`src/rtl/branch_update_queue.sv`:
```
`default_nettype none
// ============================================================================
// Module   : branch_update_queue
// Brief    : In-order queue of predicted branches; resolves the head entry,
//            issues a registered PHT update and flags mispredictions.
// Revision : 1.0
// ============================================================================
module branch_update_queue #(
    parameter int NUM_ENTRIES = 4
) (
    input  logic                               clk,
    input  logic                               reset,
    input  logic                               pred_val,
    output logic                               pred_rdy,
    input  logic [31:0]                        pred_pc,
    input  logic                               pred_taken,
    input  logic                               resolve_val,
    output logic                               resolve_rdy,
    input  logic                               resolve_taken,
    input  logic                               squash,
    output logic                               mispredict,
    output logic                               upd_val,
    output logic [31:0]                        upd_pc,
    output logic                               upd_taken,
    output logic [$clog2(NUM_ENTRIES+1)-1:0]   count,
    output logic [31:0]                        num_mispred
);

    localparam int c_PTR_W = $clog2(NUM_ENTRIES);
    localparam int c_CNT_W = $clog2(NUM_ENTRIES + 1);
    localparam logic [c_CNT_W-1:0] c_FULL    = c_CNT_W'(NUM_ENTRIES);
    localparam logic [c_CNT_W-1:0] c_CNT_ONE = c_CNT_W'(1);
    localparam logic [c_PTR_W-1:0] c_PTR_ONE = c_PTR_W'(1);

    logic [31:0]        r_pc_mem    [NUM_ENTRIES];
    logic               r_taken_mem [NUM_ENTRIES];
    logic [c_PTR_W-1:0] r_head;
    logic [c_PTR_W-1:0] r_tail;
    logic [c_CNT_W-1:0] r_count;
    logic               r_upd_val;
    logic [31:0]        r_upd_pc;
    logic               r_upd_taken;
    logic [31:0]        r_num_mispred;

    logic               w_enq_fire;
    logic               w_deq_fire;
    logic               w_mispredict;
    logic [c_PTR_W-1:0] w_head_adv;
    logic [c_CNT_W-1:0] w_count_next;

    assign pred_rdy     = (r_count != c_FULL);
    assign resolve_rdy  = (r_count != '0);
    assign w_enq_fire   = pred_val && pred_rdy;
    assign w_deq_fire   = resolve_val && resolve_rdy;
    assign w_mispredict = w_deq_fire && (resolve_taken != r_taken_mem[r_head]);
    assign w_head_adv   = w_deq_fire ? (r_head + c_PTR_ONE) : r_head;

    always_comb begin
        w_count_next = r_count;
        case ({w_enq_fire, w_deq_fire})
            2'b10:   w_count_next = r_count + c_CNT_ONE;
            2'b01:   w_count_next = r_count - c_CNT_ONE;
            default: w_count_next = r_count;
        endcase
    end

    // Entry payload needs no reset; validity is tracked by head/tail/count.
    always_ff @(posedge clk) begin
        if (w_enq_fire && !squash) begin
            r_pc_mem[r_tail]    <= pred_pc;
            r_taken_mem[r_tail] <= pred_taken;
        end
    end

    always_ff @(posedge clk) begin
        if (reset) begin
            r_head  <= '0;
            r_tail  <= '0;
            r_count <= '0;
        end else begin
            r_head <= w_head_adv;
            // Squash lets a same-cycle resolve complete, then empties the queue.
            if (squash) begin
                r_tail  <= w_head_adv;
                r_count <= '0;
            end else begin
                if (w_enq_fire) begin
                    r_tail <= r_tail + c_PTR_ONE;
                end
                r_count <= w_count_next;
            end
        end
    end

    always_ff @(posedge clk) begin
        if (reset) begin
            r_upd_val     <= 1'b0;
            r_upd_pc      <= '0;
            r_upd_taken   <= 1'b0;
            r_num_mispred <= '0;
        end else begin
            r_upd_val <= w_deq_fire;
            if (w_deq_fire) begin
                r_upd_pc    <= r_pc_mem[r_head];
                r_upd_taken <= resolve_taken;
            end
            if (w_mispredict) begin
                r_num_mispred <= r_num_mispred + 32'd1;
            end
        end
    end

    assign mispredict  = w_mispredict;
    assign upd_val     = r_upd_val;
    assign upd_pc      = r_upd_pc;
    assign upd_taken   = r_upd_taken;
    assign count       = r_count;
    assign num_mispred = r_num_mispred;

endmodule
`default_nettype wire
```
`config.mk`:
```
export PLATFORM = asap7
export DESIGN_NAME = branch_update_queue
export DESIGN_NICKNAME = d
export VERILOG_FILES = /design/src/rtl/branch_update_queue.sv
export SDC_FILE = /design/constraint.sdc
export NUM_CORES = 1
export LEC_CHECK = 0
export CORE_ASPECT_RATIO = 0.5
export CORE_UTILIZATION = 57
export CORNER = BC
export DETAILED_ROUTE_END_ITERATION = 10
export DONT_BUFFER_PORTS = 1
export GPL_TIMING_DRIVEN = 0
export MAX_ROUTING_LAYER = M5
export PLACE_DENSITY_LB_ADDON = 0.15
export SKIP_LAST_GASP = 1
export SLEW_MARGIN = 5
export SYNTH_ARGS = -nofsm -noshare
export SYNTH_HDL_FRONTEND = slang
export SYNTH_SLANG_ARGS = --single-unit
```
`constraint.sdc`:
```
# times in ps, capacitances in fF
create_clock -name clk -period 261 [get_ports clk]
set_input_delay 13.05 -clock clk [delete_from_list [all_inputs] [get_ports clk]]
set_output_delay 13.05 -clock clk [all_outputs]
set_load 0.5 [all_outputs]
```
==> results of run 1 <==
[cell families (layout without fill, tap and decap cells)]
family                    Yosys count  count (layout)  share of synthesized area (%)
and+or+nand+nor                   363             363                           24.5
xor gates and xnor gates           23              23                           2.82
DFF                               205             205                           44.9
buffers and inverters             217             436                           8.74
AOI/OAI and AO/OA                 251             251                           19.0
[state kept, by name, indices dropped and copies added, names as in the netlist]
signal       count
count            3
r_head           2
upd_val          1
r_pc_mem       128
r_taken_mem      4
num_mispred     32
upd_taken        1
upd_pc          32
r_tail           2
[final cells by class]
| cell class | instances | area [sq um] |
|---|---|---|
| Buffer | 72 | 5.37 |
| Clock buffer | 16 | 4.02 |
| Clock inverter | 1 | 0.102 |
| Fill cell | 1202 | 72.5 |
| Inverter | 145 | 6.39 |
| Multi-Input combinational cell | 637 | 61.7 |
| Sequential cell | 205 | 59.8 |
| Tap cell | 78 | 2.27 |
| Timing Repair Buffer | 202 | 14.8 |
[what timing repair did]
action,CTS,global route
setup buffers,1,1
endpoints found under the setup margin,5,10
hold buffers,200,0
gates resized for setup,1,10
pin swaps,1,0
endpoints found under the hold margin,142,0
[placed cells by master, fill, tap and decap left out, types with 4 or more instances in the layout]
cell and n:
OAI21x1 6, AO21x1 140, NOR2x1 140, BUFx3 7
DFFHQNx1 203, OR2x2 6, OR3x1 65, OA21x2 4
OR4x1 26, BUFx16f 8, OR5x1 4, NAND2x1 71
AND3x1 18, INVx1 143, XNOR2x2 19, AND2x2 25
OA211x2 97, XNOR2x1 4, BUFx2 266
[path summary, 6_finish.rpt]
path / cells past startpoint / from / end / slack (ps)
hold / removal: 5 / squash / r_tail[0]$_SDFFE_PP0P_ / 2
setup / recovery: 7 / r_head[0]$_SDFF_PP0_ / mispredict / 3
setup reg to reg: 9 / r_head[0]$_SDFF_PP0_ / num_mispred[3]$_SDFFE_PP0P_ / 5
hold reg to reg: 2 / num_mispred[31]$_SDFFE_PP0P_ / num_mispred[31]$_SDFFE_PP0P_ / 48
[critical path, stage by stage (launching register included)]
cell	delay, ps
DFFHQNx2	50
AND2x2	19
AO21x1	19
OR3x1	21
AND3x1	14
BUFx2	22
BUFx4f	22
NOR2x1	15
[routing by layer]
layer | vias to the layer above | track usage, %
M3 | 571 | 23.4
M1 | 3891 | -
M5 | 0 | 1.99
M4 | 86 | 2.57
M2 | 5353 | 28.1
M7 | - | -
M6 | 0 | -
[power by group]
part	switching (mW)	total [mW]	internal [mW]
logic	0.304	0.759	0.455
clock network	0.402	0.834	0.432
registers	0.159	1.70	1.54
total	0.866	3.29	2.43
==> summary.md, run 1 <==
| Metric | Value |
|---|---|
| Grt ovf | 0 |
| Synth async-reset ratio | 0% |
| N_diodes | 0 |
| DRT M2 WL | 1130 um |
| Share of layout cells above drive strength 1 | 35.1% |
| Worst Skew | 5.31 ps |
| CTS tree | done |
| Post-Syn Area per Cell | approximately 0.13 sq um |
| Total die area | between 300 and 400 sq um |
| Top cells by area, synth | DFFHQNx1, AO21x1, NOR2x1 |
| Top sig layer | M5 |
| Cell count after synthesis | ~1,100 |
| Via count | just under 10,000 |
| Via/cell ratio | 7.30 |
| Routed wl M4 | 318 um |
| Die width | ~24 um |
| Worst slew margin | around 84% |
| Cell row count | 39 |
| Hold Worst Slack | about 2.5 ps |
| Cell variety after synth | 24 |
| Total power | 3.29 mW |
| Pre-CTS setup slack | -8.56 ps |
| Area grow syn2layout | 16.0% |
| Final nets | 1,313 |
| Max VDD drop | 0.00838 V |
| M3 routed WL | roughly 1400 um |
| Top-area cell type share of the netlist area | between 40% and 50% |
| P_leak | slightly below 100 nW |
| CTS buffer count | 11 |
| Max Root-Sink Buffers | 3 |
| Register area share after synthesis | 44.9% |
| WL/cell | around 2.1 um |
| DRT iter0 DRCs | ~220 |
| CP arrival | about 240 ps |
| Count leader, synth | DFFHQNx1 |
| Port Buffers | 0 |
| Crit start category | flip-flop |
| Part of the cycle the worst path needs | a little over nine tenths |
| PnR worst setup slack | about 3.2 ps |
| Top_reg_cell synth | DFFHQNx1 |
| # DRC | 0 |
| Worst-Skew Late Latency | approximately 60 ps |
| Max-slew violation count | 0 |
| Setup violations, final | 0 |
| Dpl cell area | 135 sq um |
| Routed WL | 2910 um |
| First-pass GRT wire length | about 4600 um |
| Pwr/cell area | around 21,000 nW/um^2 |
| Critical-path maximum fanout | 10 |
| ANT nets after route | 0 |
| GRT Overall Usage | 15.0% |
| Largest net degree at the start of global routing | 30 |
| Max Clock Freq | between 3000 and 4000 MHz |
| RSZ-0062 raised after global routing | true |
| Final hold violations | 0 |
| Commonest cells post-synth | DFFHQNx1, INVx1, AO21x1, NOR2x1, OA211x2 |
| Slew @ Worst Pin | around 52 ps |
| Root Driver | BUFx8 |
| Post-synthesis cell area | 133 sq um |
| First-pass DRT Iterations | 4 |
| Min Tclk post-route | roughly 260 ps |
| Initial core utilization | approximately 60% |
| Max_cap viols | 0 |
| Core box area | roughly 230 sq um |
| Vias in the first global route | ~9,200 |
| Placed insts | 1,137 |
| Die height | between 10 and 15 um |
| Htree depth | 1 |
| Post-synth top area cell | DFFHQNx1 |
| Ports | 111 |
| Seq cells post-synth | ~210 |
| CP Class | flip-flop to output port |
| Placer Congestion | about 0.63 |
| Util after Layout | between 60% and 70% |
| Fin cells | roughly 1,400 |
| CTS Sinks | between 200 and 250 |
| Syn_nets | 1,098 |
| YS warnings | 1 |
| Critical Path Sink Type | output port |
| TNS Setup | 0 ps |
| HPWL after detailed placement | around 2000 um |
| Clock transition at path regs | approximately 16 ps |
| Fin area | approximately 150 sq um |
| Status | completed |
| CP required | between 200 and 250 ps |
| Hold Path Class | input pin to flip-flop |
Power figures use the tool's default switching activity.
==> inputs of run 2 (changes only) <==
CTS_CLUSTER_DIAMETER = 25   (was not set)
GPL_ROUTABILITY_DRIVEN = 0   (was not set)
clock period = 232 ps   (was 261 ps; I/O delays follow)
==> summary.md, run 2 (synthesis gave the netlist of run 1 again) <==
| Metric | Value |
|---|---|
| Status | finished, violations left (was completed) |
| Failing checks | negative setup slack |
| Setup violations, final | 15 (was 0) |
| Multi-input logic area | 61.8 sq um (was 61.7 sq um) |
| Port Buffers | 0 (unchanged) |
| DRT M2 WL | 1100 um (was 1130 um) |
| Worst slew margin | 82.2% (was 83.6%) |
| PnR worst setup slack | -15.3 ps (was 3.25 ps) |
| Core box area | 227 sq um (unchanged) |
| Final hold violations | 0 (unchanged) |
| Pwr/cell area | 23,700 nW/um^2 (was 21,300 nW/um^2) |
| CTS tree | done (unchanged) |
| Most used cell along the critical path | OR4x1 |
| Root Driver | BUFx8 (unchanged) |
| First-pass DRT Iterations | 4 (unchanged) |
| Routed WL | 2810 um (was 2910 um) |
| Max VDD drop | 0.0110 V (was 0.00838 V) |
| ANT nets after route | 0 (unchanged) |
| Flip-flop and latch area | 59.8 sq um (unchanged) |
| Clock transition at path regs | 24 ps (was 16 ps) |
| WL/cell | 2.13 um (was 2.15 um) |
| Cell row count | 39 (unchanged) |
| Max-slew violation count | 0 (unchanged) |
| Via/cell ratio | 7.45 (was 7.30) |
| DRT iter0 DRCs | 168 (was 222) |
| Max_cap viols | 0 (unchanged) |
| Area grow syn2layout | 15.1% (was 16.0%) |
| Min Tclk post-route | about 250 ps |
| Register name with the most flops | r_pc_mem (unchanged) |
| # DRC | 0 (unchanged) |
| Fill count | 1,204 (was 1,202) |
| HPWL after detailed placement | 1940 um (was 1960 um) |
| Most common cell after layout, fill and taps aside | BUFx2 (unchanged) |
| Hold Path Class | input pin to flip-flop (unchanged) |
| Largest net degree at the start of global routing | 30 (unchanged) |
| Pre-CTS setup slack | -32.5 ps (was -8.56 ps) |
| Routed wl M4 | 303 um (was 318 um) |
| CP required | 288 ps (was 248 ps) |
| RSZ-0062 raised after global routing | true (unchanged) |
| Max FFs per register | 128 (unchanged) |
| CP peak stage delay | 43 ps (was 50 ps) |
| Share of layout cells above drive strength 1 | 33.6% (was 35.1%) |
| Worst path slowest cell | DFFHQNx2 (unchanged) |
| Max Clock Freq | about 4000 MHz |
| N_diodes | 0 (unchanged) |
| Ports | 111 (unchanged) |
| Die height | 12.8 um (unchanged) |
| Critical-path maximum fanout | 4 (was 10) |
| Critical Path Sink Type | flip-flop (was output port) |
| Util after Layout | 67.5% (was 68.0%) |
| CTS Sinks | 205 (unchanged) |
| GRT Overall Usage | 14.3% (was 15.0%) |
| Total power | 3.63 mW (was 3.29 mW) |
| CP Class | flip-flop to flip-flop (was flip-flop to output port) |
| Crit start category | flip-flop (unchanged) |
| Final nets | 1,279 (was 1,313) |
| Worst Skew | 6.05 ps (was 5.31 ps) |
| Max Root-Sink Buffers | 3 (unchanged) |
| P_leak | 97.6 nW (was 97.2 nW) |
| Htree depth | 1 (unchanged) |
| CP arrival | 303 ps (was 245 ps) |
| Die width | 23.6 um (unchanged) |
| Via count | 9,844 (was 9,901) |
| M3 routed WL | 1320 um (was 1380 um) |
| Part of the cycle the worst path needs | 107% |
| Slew @ Worst Pin | 57.1 ps (was 52.4 ps) |
| First-pass GRT wire length | 4390 um (was 4580 um) |
| Worst-Skew Late Latency | 61 ps (was 60 ps) |
| Total die area | 302 sq um (unchanged) |
| CTS buffer count | 11 (unchanged) |
| Hold Worst Slack | 1.76 ps (was 2.48 ps) |
| Vias in the first global route | 8,906 (was 9,202) |
| Most frequent cells in the layout | BUFx2, DFFHQNx1, INVx1 (unchanged) |
| CP Cell Sequence | OR5x1 -> OR3x1 -> OR4x1 -> OR4x1 -> OR4x1 -> AND2x2 -> OA21x2 (was AND2x2 -> AO21x1 -> OR3x1 -> AND3x1 -> BUFx2 -> BUFx4f -> NOR2x1) |
| Initial core utilization | 58.7% (unchanged) |
| Grt ovf | 0 (unchanged) |
[run 2: what timing repair did]
item,in CTS,in global routing
pin swaps,17,11
endpoints found under the hold margin,142,0
setup endpoints to repair,131,174
setup buffers,12,1
gates cloned,0,0
gates resized for setup,20,24
hold buffers,156,0
[run 2: path summary, 6_finish.rpt]
kind | end | depth (start not counted) | from | slack (ps)
worst max-delay path | num_mispred[28]$_SDFFE_PP0P_ | 7 | num_mispred[0]$_SDFFE_PP0P_ | -15
worst min-delay path | r_pc_mem[0][29]$_DFFE_PP_ | 5 | pred_pc[29] | 2
worst max register to register | num_mispred[28]$_SDFFE_PP0P_ | 7 | num_mispred[0]$_SDFFE_PP0P_ | -15
worst min register to register | num_mispred[31]$_SDFFE_PP0P_ | 2 | num_mispred[31]$_SDFFE_PP0P_ | 48
[run 2: per-layer routing]
layer | vias to the layer above | share of wire [%] | track usage, %
M2 | 5326 | 39 | 26.6
M1 | 3828 | - | -
M7 | - | 0 | -
M3 | 597 | 47 | 22.5
M5 | 0 | 3.0 | 1.79
M6 | 0 | 0 | -
M4 | 93 | 11 | 2.53
[run 2: power breakdown]
part           leakage, nW  internal [mW]  switching, mW
logic                 62.6          0.476          0.328
clock network         3.85          0.457          0.455
registers             31.2           1.73          0.178
total                 97.6           2.66          0.961
[run 2: critical path, delay by kind of cell, from the launching register on]
family          cells  cell delay, ps
compound gates      1              16
flops               1              43
simple gates        6             183
[run 2: layout make-up]
type	count	area share, %
Timing Repair Buffer	168	8.27
Buffer	72	4.06
Tap cell	78	1.49
Clock inverter	3	0.171
Sequential cell	205	39.1
Multi-Input combinational cell	637	40.4
Clock buffer	14	2.43
Inverter	145	4.16
[run 2: through the flow]
stage          area (sq um)  setup TNS (ps)  cells
2_1_floorplan           133           -96.4   1059
3_3_place_gp            135           -1053   1137
3_5_place_dp            135           -1277   1137
4_1_cts                 152            -115   1322
5_1_grt                 153            -187   1322
6_report                153            -106   1322
